===== src/rtl/booth_arbiter.sv =====
// rtl/booth_arbiter.sv - round-robin arbiter sharing one multiplier between two requesters
// Owner and operands are held from GRANT until the operation ends in DONE or ABORT.
module booth_arbiter #(
    parameter int TIMEOUT = 40,
    parameter int GUARD   = 2
) (
    input  logic        clk,
    input  logic        rst_b,
    input  logic        req0,
    input  logic        req1,
    input  logic [7:0]  a0,
    input  logic [7:0]  b0,
    input  logic [7:0]  a1,
    input  logic [7:0]  b1,
    output logic        done0,
    output logic        done1,
    output logic        err0,
    output logic        err1,
    output logic [15:0] res0,
    output logic [15:0] res1,
    output logic        busy,
    output logic        mul_bgn,
    output logic [7:0]  mul_a,
    output logic [7:0]  mul_b,
    input  logic        mul_stop,
    input  logic [15:0] mul_obus
);

    localparam int CW = $clog2(TIMEOUT + 1);

    typedef enum logic [2:0] {
        IDLE,
        GRANT,
        START,
        WAIT,
        DONE,
        ABORT
    } state_t;

    state_t        state, state_nx;
    logic          owner, owner_nx;
    logic          last, last_nx;
    logic [CW-1:0] cnt, cnt_nx;
    logic [7:0]    opa, opb;
    logic [7:0]    sel_a, sel_b;

    assign sel_a = owner ? a1 : a0;
    assign sel_b = owner ? b1 : b0;

    always_comb begin
        state_nx = state;
        owner_nx = owner;
        last_nx  = last;
        cnt_nx   = cnt;
        case (state)
            IDLE: begin
                cnt_nx = '0;
                // last holds the previously served requester; ties go to the other one
                if (req0 && req1) begin
                    owner_nx = ~last;
                    state_nx = GRANT;
                end else if (req0) begin
                    owner_nx = 1'b0;
                    state_nx = GRANT;
                end else if (req1) begin
                    owner_nx = 1'b1;
                    state_nx = GRANT;
                end
            end
            GRANT: state_nx = START;
            START: state_nx = WAIT;
            WAIT: begin
                cnt_nx = cnt + 1'b1;
                if (mul_stop && (cnt >= CW'(GUARD))) begin
                    state_nx = DONE;
                end else if (cnt == CW'(TIMEOUT - 1)) begin
                    state_nx = ABORT;
                end
            end
            DONE, ABORT: begin
                last_nx  = owner;
                state_nx = IDLE;
            end
            default: state_nx = IDLE;
        endcase
    end

    always_ff @(posedge clk or posedge rst_b) begin
        if (rst_b) begin
            state <= IDLE;
            owner <= 1'b0;
            last  <= 1'b1;
            cnt   <= '0;
            opa   <= '0;
            opb   <= '0;
            res0  <= '0;
            res1  <= '0;
        end else begin
            state <= state_nx;
            owner <= owner_nx;
            last  <= last_nx;
            cnt   <= cnt_nx;
            if (state == GRANT) begin
                opa <= sel_a;
                opb <= sel_b;
            end
            if (state == WAIT && state_nx == DONE) begin
                if (owner) res1 <= mul_obus;
                else       res0 <= mul_obus;
            end
        end
    end

    // GRANT drives the operands being latched so the bus never changes across GRANT..WAIT
    assign mul_a   = (state == IDLE) ? 8'd0 : (state == GRANT) ? sel_a : opa;
    assign mul_b   = (state == IDLE) ? 8'd0 : (state == GRANT) ? sel_b : opb;
    assign busy    = (state != IDLE);
    assign mul_bgn = (state == START);
    assign done0   = (state == DONE)  && !owner;
    assign done1   = (state == DONE)  &&  owner;
    assign err0    = (state == ABORT) && !owner;
    assign err1    = (state == ABORT) &&  owner;

endmodule


===== config.mk =====
export PLATFORM = ihp-sg13g2
export DESIGN_NAME = booth_arbiter
export DESIGN_NICKNAME = d
export VERILOG_FILES = /design/src/rtl/booth_arbiter.sv
export SDC_FILE = /design/constraint.sdc
export NUM_CORES = 1
export LEC_CHECK = 0
export ABC_CLOCK_PERIOD_IN_PS = 3170
export CORE_MARGIN = 22
export CORE_UTILIZATION = 47
export DETAILED_ROUTE_END_ITERATION = 12
export DONT_BUFFER_PORTS = 1
export GPL_TIMING_DRIVEN = 0
export HOLD_SLACK_MARGIN = 0.06
export SYNTH_ARGS = -nofsm -noshare
export SYNTH_HDL_FRONTEND = slang
export SYNTH_SLANG_ARGS = --single-unit

===== constraint.sdc =====
create_clock -name clk -period 3.17 [get_ports clk]
set_clock_uncertainty 0.15 [all_clocks]
set_input_delay 0.4755 -clock clk [delete_from_list [all_inputs] [get_ports clk]]
set_output_delay 0.4755 -clock clk [all_outputs]
set_load 0.05 [all_outputs]

==> results of run 1 <==
[per-layer routing]
metal | GRT usage [%] | part of all wire (%) | up-vias
Metal4 | 0 | 1.0 | 0
Metal3 | 9.97 | 42 | 22
Metal1 | - | - | 852
Metal2 | 18.1 | 57 | 825
Metal5 | 0 | 0 | -
[final timing paths]
path	slack [ns]	endpoint	start
setup reg to reg	1.61	opa[0]$_DFF_PP0_	state[0]$_DFF_PP0_
max in group asynchronous	1.83	res1[8]$_DFFE_PP0P_	rst_b
hold reg to reg	0.15	last$_DFFE_PP1P_	last$_DFFE_PP1P_
min in group asynchronous	0.29	res1[2]$_DFFE_PP0P_	rst_b
hold / removal	0.12	owner$_DFFE_PP0P_	req1
setup / recovery	0.71	mul_a[0]	state[0]$_DFF_PP0_
[power groups by stage]
stage,clock [mW],combinational [mW],sequential (mW)
after floorplan,0,0.905,1.93
after global placement,0,1.00,2.00
after detailed placement,0,1.05,2.01
after CTS,0.607,1.06,2.00
after global routing,0.638,1.12,2.02
final,0.593,1.05,1.99
[stage by stage]
step / instance area [sq um] / std cells / power (mW)
4_1_cts: 5480 / 247 / 3.66
3_5_place_dp: 5070 / 225 / 3.06
2_1_floorplan: 4940 / 208 / 2.83
3_3_place_gp: 4940 / 208 / 3.00
6_report: 5480 / 247 / 3.63
5_1_grt: 5480 / 247 / 3.78
[layout by cell type, fill, tap and decap left out, drive strengths merged]
cell and instances:
mux2 65, dfrbpq 59, buf 43, and2 18
inv 15, nor3 10, nor2 7, a21oi 7
nand2 5, o21ai 4, nand3 3, a21o 3
a22oi 2, nand3b 1, nand4 1, or3 1
nor2b 1, nand2b 1, xnor2 1
[sequential cells by signal, indices dropped and copies added (netlist names)]
name and count:
res0 16, res1 16, opa 8, opb 8, cnt 6, state 3, last 1, owner 1
[cells by family (layout without fill, tap and decap cells)]
logic type	after synthesis	after routing
AND/OR/NAND/NOR	48	48
AO/OA/AOI/OAI	16	16
buffers and inverters	19	58
flip-flops	59	59
multiplexers	65	65
XOR/XNOR	1	1
[layout make-up]
| class | count | share of cell area, % |
|---|---|---|
| Inverter | 10 | 1.12 |
| Sequential cell | 59 | 52.7 |
| Timing Repair Buffer | 17 | 2.25 |
| Multi-Input combinational cell | 130 | 33.5 |
| Clock inverter | 5 | 0.496 |
| Clock buffer | 17 | 7.15 |
| Buffer | 9 | 2.78 |
==> qor.yml, run 1 <==
synth_top_area_share_pct: 58.5
drv_fanout: 1
synth_flop_cell: "dfrbpq_1"
max_slew_margin_pct: 69.6
cp.required_ns: 2.54
synth_area_per_cell_sq_um: 23.8
gp_congestion: 0.608
synth_comb_area_leader: "multiplexers"
pwr-share-clk_pct: 16.4
clock_latency_ns: 0.33
crit_chain: "inv_4, nor3_2, buf_8, buf_1, mux2_2, and2_1"
grtUsageTotal_pct: 6.77
hpwl_um: 8350
yosys_warnings: 1
setup_viol_count_final: 0
die_w_um: 147
min_period_ns: 2.46
io_pins: 107
drv_slew: 0
syn_nets: 261
syn_to_final_growth_pct: 11.0
core_region_area_sq_mm: 0.0100
dieArea_sq_mm: 0.0215
syn_area_sq_mm: 0.00494
tightestPinTransition_ns: 0.763
r2r_cells: 5
critPathMaxFanout: 8
drt_wl_total_um: 10100
synth_common_cells: "59 x dfrbpq_1, 39 x mux2_1, 26 x mux2_2"
postRouteAntennaNets: 0
ys_seq_elements: 59
clkTransAtPathRegs_ns: 0.03
synth_cell_types: 25
cp_num_buf_inv: 3
ctsResizeCount: 0
fin_ws_ns: 0.711
rows: 26
wl_metal3_um: 4200
powerDensity_mw_per_mm2: 662
comb_power_share_pct: 28.9
finalHoldViolCount: 0
synthMuxAreaShare_pct: 24.8
critical_path_depth: 6
status: "finished, violations left"
routedWlPerCell_um: 40.8
fp.dieH_um: 147
min_period_over_period_pct: 77.6
switching_share_pct: 35.4
rsz0062_at_grt: "no"
cts_sinks: 59
dp_slack_ns: 1.04
setup_tns_ns: 0
cts_inserted_buffers: 17
cts_tree: "built"
cellLeakagePower_nw: 327
yosys.area.top_type: "dfrbpq_1"
grt_pass1_vias: 1859
cp-end-kind: "output port"
whs_path_depth: 2
synth_xor_area_share_pct: 0.294
drc: 0
p_int_mw: 2.34
multi_input_area_sq_mm: 0.00184
cp_slowest_stage_delay_ns: 0.32
synthSimpleGateAreaFrac_pct: 8.85
dr_total_vias: 1699
grt_pass1_wl_um: 15100
clockBufferDepth: 2
synth_most_common_cell: "dfrbpq_1"
synth_compound_area_share_pct: 3.23
seqCellArea_sq_mm: 0.00289
crit_family: "simple AND/OR/NAND/NOR gates"
p_seq_share_pct: 54.7
hold_path.class: "in2reg"
portBuffers: 0
vdd_drop_max_v: 0.00561
cts-root-buf: "buf_4"
antenna_found_initial: 0
ys_seq_area_share_pct: 58.5
max-cap-violations: 0
drt-metal2-wl_um: 5790
drtIter0Drc: 96
failed_checks: "fanout limit"
holdWs_ns: 0.116
fill_cells: 519
critPathLaunchType: "flop"
final_util_pct: 54.6
dr.pass1.iters: 4
drive_gt1_share_pct: 22.7
syn_inst: 208
cts_setup_buffers: 0
num_tap_cells: 0
max_freq_ghz: 0.407
htreeDepth: 4
synth_area_leaders: "dfrbpq_1 58%, mux2_1 14%, mux2_2 10%"
grt_max_degree: 17
ctsHoldBuffers: 0
cpMaxStageDelayCell: "nor3_2"
route.metal4.wl_um: 102
overflow: 0
power.switching_mw: 1.28
via_per_inst: 6.88
nNetsFinal: 297
antenna_cells: 0
cp_data_arrival_time_ns: 1.83
start_util_pct: 49.2
critical_path_class: "reg2out"
Power figures use the tool's default switching activity.
==> run 2, diff against run 1 <==
- ABC_CLOCK_PERIOD_IN_PS: 3170 -> 2100
- PLACE_DENSITY: default -> 0.67
- clock period: 3.17 -> 2.1 ns (I/O delays scaled with it)
==> run 2 against run 1 <==
  * The run still ends with fanout limit unresolved
  * Power increased by 55%
  * Flip-flop and latch count unchanged
  * Sequential power increased by 50%
  * Critical path depth decreased by 1
  * Register-to-register slack got worse by 1.1 ns
  * Non-clock buffer count increased by 35
  * Count of clock-buffer cells in the layout unchanged
  * Design area increased by 11%
  * Wire length increased by 4.0%
  * Die area unchanged
  * Via count increased by 2.1%
  * Critical endpoint is now mul_a[3]
  * Largest power group unchanged
  * Highest routed layer unchanged
==> qor.yml, run 2 (synthesis gave the netlist of run 1 again) <==
status: "finished, violations left"
failed_checks: "fanout limit"
drc: 0  # unchanged
min_period_over_period_pct: 97.0
start_util_pct: 49.2  # unchanged
vdd_drop_max_v: 0.00665  # +19%
cp.required_ns: 1.63  # -0.91 ns
rsz0062_at_grt: "no"
portBuffers: 0  # unchanged
final_cell_mix: "58 x dfrbpq_1, 39 x mux2_1, 34 x dlygate4sd3_1"
postRouteAntennaNets: 0  # unchanged
num_tap_cells: 0  # unchanged
busiest_layer: "Metal2"
routedWlPerCell_um: 37.2  # -8.9%
fp.dieH_um: 147  # unchanged
critPathMaxFanout: 2  # -6
critPathLaunchType: "primary input"
fill_cells: 485  # -6.6%
setup_viol_count_final: 0  # unchanged
drive_gt1_share_pct: 23.4  # +0.73 points
grtUsageTotal_pct: 6.53  # -0.24 points
finalHoldViolCount: 0  # unchanged
dr_total_vias: 1734  # +2.1%
max_slew_margin_pct: 71.6  # +2.0 points
dp_slack_ns: 0.153  # -0.884 ns
tightestPinTransition_ns: 0.712  # -0.0510 ns
clkTransAtPathRegs_ns: 0.03  # about the same
max-cap-violations: 0  # unchanged
critical_path_class: "in2out"
seqCellArea_sq_mm: 0.00289  # about the same
final_common_cell: "dfrbpq_1"
total_power_mw: 5.62  # +55%
drv_fanout: 1  # unchanged
dieArea_sq_mm: 0.0215  # unchanged
clockBufferDepth: 2  # unchanged
core_region_area_sq_mm: 0.0100  # unchanged
antenna_cells: 0  # unchanged
fin_ws_ns: 0.0633  # -0.648 ns
cts-root-buf: "buf_4"
nNetsFinal: 332  # +12%
multi_input_area_sq_mm: 0.00185  # +0.69%
setup_tns_ns: 0  # unchanged
overflow: 0  # unchanged
cts_tree: "built"
hold_path.class: "in2reg"
drv_slew: 0  # unchanged
gr-usage-metal4_pct: 0.173  # +0.17 points
holdWs_ns: 0.0771  # -0.0392 ns
drt_wl_total_um: 10500  # +4.0%
use_metal2_pct: 17.3  # -0.78 points
cpMaxStageDelayCell: "dlygate4sd3_1"
crit_chain: "dlygate4sd3_1, mux2_2, dlygate4sd3_1, mux2_2, and2_1"
final_util_pct: 60.4  # +5.8 points
gp_congestion: 0.532  # -12%
reg_top3: "res0: 16 flops, res1: 16 flops"
die_w_um: 147  # unchanged
htreeDepth: 4  # unchanged
clock_latency_ns: 0.32  # about the same
grt_pass1_wl_um: 14700  # -2.7%
dr.pass1.iters: 4  # unchanged
cp_slowest_stage_delay_ns: 0.40  # +0.08 ns
antenna_found_initial: 0  # unchanged
min_period_ns: 2.04
drtIter0Drc: 78  # -19%
powerDensity_mw_per_mm2: 927  # +40%
io_pins: 107  # unchanged
rows: 26  # unchanged
cts_sinks: 59  # unchanged
grt_pass1_vias: 1865  # +0.32%
cp_data_arrival_time_ns: 1.57  # -0.26 ns
cp-end-kind: "output port"
max_freq_ghz: 0.491
via_per_inst: 6.15  # -11%
cts_inserted_buffers: 17  # unchanged
grt_max_degree: 17  # unchanged
metal3_usage_pct: 9.58  # -0.39 points
hpwl_um: 7640  # -8.5%
cellLeakagePower_nw: 302  # -7.5%
syn_to_final_growth_pct: 22.7
## run 2: changes by cell type in the layout (fill, tap and decap cells not counted)
cell,delta
buf_1,-1
and2_1,-7
dfrbpq_1,-1
and2_2,+7
dfrbpq_2,+1
dlygate4sd3_1,+34
buf_2,+2
## run 2: area by class of cell
type,instances,share of cell area (%)
Buffer,9,2.51
Clock buffer,17,6.46
Clock inverter,5,0.449
Inverter,10,1.02
Multi-Input combinational cell,130,30.5
Sequential cell,59,47.7
Timing Repair Buffer,52,11.4
## run 2: path summary, 6_finish.rpt
check / startpoint / endpoint / slack, ns / cells after the start
min in group asynchronous: rst_b / opb[3]$_DFF_PP0_ / 0.34 / 3
worst min-delay path: mul_stop / state[2]$_DFF_PP0_ / 0.08 / 3
worst max register to register: owner$_DFFE_PP0P_ / opb[2]$_DFF_PP0_ / 0.51 / 5
worst min register to register: last$_DFFE_PP1P_ / last$_DFFE_PP1P_ / 0.15 / 2
worst max-delay path: a1[3] / mul_a[3] / 0.06 / 5
max in group asynchronous: rst_b / cnt[2]$_DFFE_PP0P_ / 1.14 / 4
## run 2: through the flow
step                      std cells  area (sq um)
after CTS                       266          5790
after floorplan                 208          4940
after global routing            282          6070
final                           282          6070
after global placement          208          4940
after detailed placement        225          5070
## run 2: power breakdown
part / switching (mW) / internal (mW)
logic: 0.900 / 0.835
clock network: 0.320 / 0.579
registers: 0.720 / 2.27
total: 1.94 / 3.68
## run 2: routing by layer
metal | vias up | routed length, um
Metal1 | 919 | -
Metal2 | 798 | 6240
Metal3 | 17 | 4140
Metal4 | 0 | 112
Metal5 | - | 0
## run 2: critical path, delay by kind of cell
family	cells	cell delay [ns]
mux	2	0.28
simple gates	1	0.20
buf+inv	2	0.78
## run 2: what timing repair did
item                       CTS  global route
hold endpoints to repair    33             9
setup endpoints to repair   12            12
gates resized for setup      2             8
setup buffers                1             0
gates cloned                 0             0
pin swaps                    1             1
hold buffers                18            16
==> run 3, diff against run 2 <==
- ABC_CLOCK_PERIOD_IN_PS: 2100 -> 2400
- PLACE_DENSITY: 0.67 -> default
- clock period: 2.1 -> 2.4 ns (I/O delays scaled with it)
==> run 3 against run 2 <==
  * The run still ends with fanout limit unresolved
  * Sequential share of layout area rose by 2.1 points
  * Final cell count fell by 5.0%
  * Via count increased by 2.5%
  * Wire length is essentially flat
  * Utilization is 2.6 points lower
  * Clock power is 13% lower
  * First-iteration DRC count increased by 12%
  * Design area shrank 4.4%
  * Critical endpoint is now mul_b[2]
  * Largest cell class unchanged
==> qor.yml, run 3 (synthesis gave the netlist of run 1 again) <==
max-cap-violations: 0  # unchanged
antenna_cells: 0  # unchanged
start_util_pct: 49.2  # unchanged
nNetsFinal: 318  # -4.2%
rows: 26  # unchanged
reg_top3: "res0: 16 flops, res1: 16 flops"
num_tap_cells: 0  # unchanged
setup_viol_count_final: 0  # unchanged
die_w_um: 147  # unchanged
drv_fanout: 1  # unchanged
critPathLaunchType: "flop"
clockBufferDepth: 2  # unchanged
drc: 0  # unchanged
setup_tns_ns: 0  # unchanged
cellLeakagePower_nw: 312  # +3.4%
dieArea_sq_mm: 0.0215  # unchanged
cts_inserted_buffers: 17  # unchanged
routedWlPerCell_um: 39.1  # +5.1%
portBuffers: 0  # unchanged
cp_data_arrival_time_ns: 1.71  # +0.14 ns
clock_latency_ns: 0.33  # about the same
syn_to_final_growth_pct: 17.4
drtIter0Drc: 87  # +12%
grtUsageTotal_pct: 6.98  # +0.45 points
drive_gt1_share_pct: 20.9  # -2.5 points
via_per_inst: 6.63  # +7.9%
fp.dieH_um: 147  # unchanged
drt_wl_total_um: 10500  # about the same
min_period_over_period_pct: 92.3
hpwl_um: 8350  # +9.3%
grt_pass1_wl_um: 15600  # +6.2%
fill_cells: 501  # +3.3%
antenna_found_initial: 0  # unchanged
ctsResizeCount: 0  # -2
grt_max_degree: 17  # unchanged
core_region_area_sq_mm: 0.0100  # unchanged
max_freq_ghz: 0.451
tightestPinTransition_ns: 0.762  # +0.0500 ns
cts_tree: "built"
hold_path.class: "in2reg"
status: "finished, violations left"
overflow: 0  # unchanged
cp.required_ns: 1.89  # +0.26 ns
clkTransAtPathRegs_ns: 0.03  # about the same
failed_checks: "fanout limit"
drv_slew: 0  # unchanged
rsz0062_at_grt: "no"
min_period_ns: 2.22
max_slew_margin_pct: 69.6  # -2.0 points
io_pins: 107  # unchanged
critPathMaxFanout: 8  # +6
htreeDepth: 4  # unchanged
gp_congestion: 0.608  # +14%
cts-root-buf: "buf_4"
critical_path_class: "reg2out"
vdd_drop_max_v: 0.00741  # +11%
postRouteAntennaNets: 0  # unchanged
total_power_mw: 4.84  # -14%
grt_pass1_vias: 1914  # +2.6%
final_cell_mix: "59 x dfrbpq_1, 39 x mux2_1, 26 x mux2_2"
cp-end-kind: "output port"
dr_total_vias: 1778  # +2.5%
powerDensity_mw_per_mm2: 834  # -10%
final_common_cell: "dfrbpq_1"
cts_sinks: 59  # unchanged
finalHoldViolCount: 0  # unchanged
dr.pass1.iters: 4  # unchanged
-- run 3: final timing paths --
check,from,end,slack (ns),cells after the start
worst min-delay path,req1,state[0]$_DFF_PP0_,0.12,3
min in group asynchronous,rst_b,res1[2]$_DFFE_PP0P_,0.17,2
worst max-delay path,state[0]$_DFF_PP0_,mul_b[2],0.18,6
worst max register to register,state[0]$_DFF_PP0_,res0[9]$_DFFE_PP0P_,0.86,8
worst min register to register,last$_DFFE_PP1P_,last$_DFFE_PP1P_,0.15,2
max in group asynchronous,rst_b,res1[8]$_DFFE_PP0P_,1.17,5
-- run 3: power breakdown --
group	internal [mW]	switching, mW
Clock	0.507	0.276
Combinational	0.638	0.790
Sequential	1.98	0.644
Total	3.13	1.71
-- run 3: per-stage QoR --
| step | utilization (%) | hold WS, ns | std cells | area [sq um] | setup WS (ns) |
|---|---|---|---|---|---|
| 5_1_grt | 57.7 | 0.0963 | 268 | 5800 | 0.0447 |
| 4_1_cts | 57.5 | 0.106 | 265 | 5780 | 0.0276 |
| 3_3_place_gp | 49.2 | 0.124 | 208 | 4940 | 0.388 |
| 6_report | 57.7 | 0.116 | 268 | 5800 | 0.185 |
| 3_5_place_dp | 50.4 | 0.139 | 225 | 5070 | 0.383 |
| 2_1_floorplan | - | 0.113 | 208 | 4940 | 0.647 |
-- run 3: area by class of cell --
| cell class | instances | area, sq um | area share (%) |
|---|---|---|---|
| flip-flops and latches | 59 | 2890 | 49.8 |
| multi-input cells | 130 | 1840 | 31.7 |
| clock buffers | 17 | 392 | 6.76 |
| repair buffers | 38 | 439 | 7.57 |
| clock inverters | 5 | 27.2 | 0.469 |
| plain buffers | 9 | 152 | 2.63 |
| inverters | 10 | 61.7 | 1.06 |
-- run 3: critical path: stages, from the launching register on --
cell	delay (ns)
dfrbpq_1	0.28
nor3_2	0.12
inv_1	0.06
buf_1	0.17
buf_4	0.15
buf_1	0.28
and2_1	0.32
-- run 3: layer usage --
layer / wire, um / global-route usage, % / up-vias
Metal3: 4210 / 9.94 / 22
Metal4: 59 / 0 / 0
Metal2: 6220 / 19.1 / 862
Metal5: 0 / 0 / -
Metal1: - / - / 894
-- run 3: timing repair --
action,CTS,global route
hold buffers,18,0
endpoints found under the setup margin,0,8
endpoints found under the hold margin,33,0
setup buffers,0,3
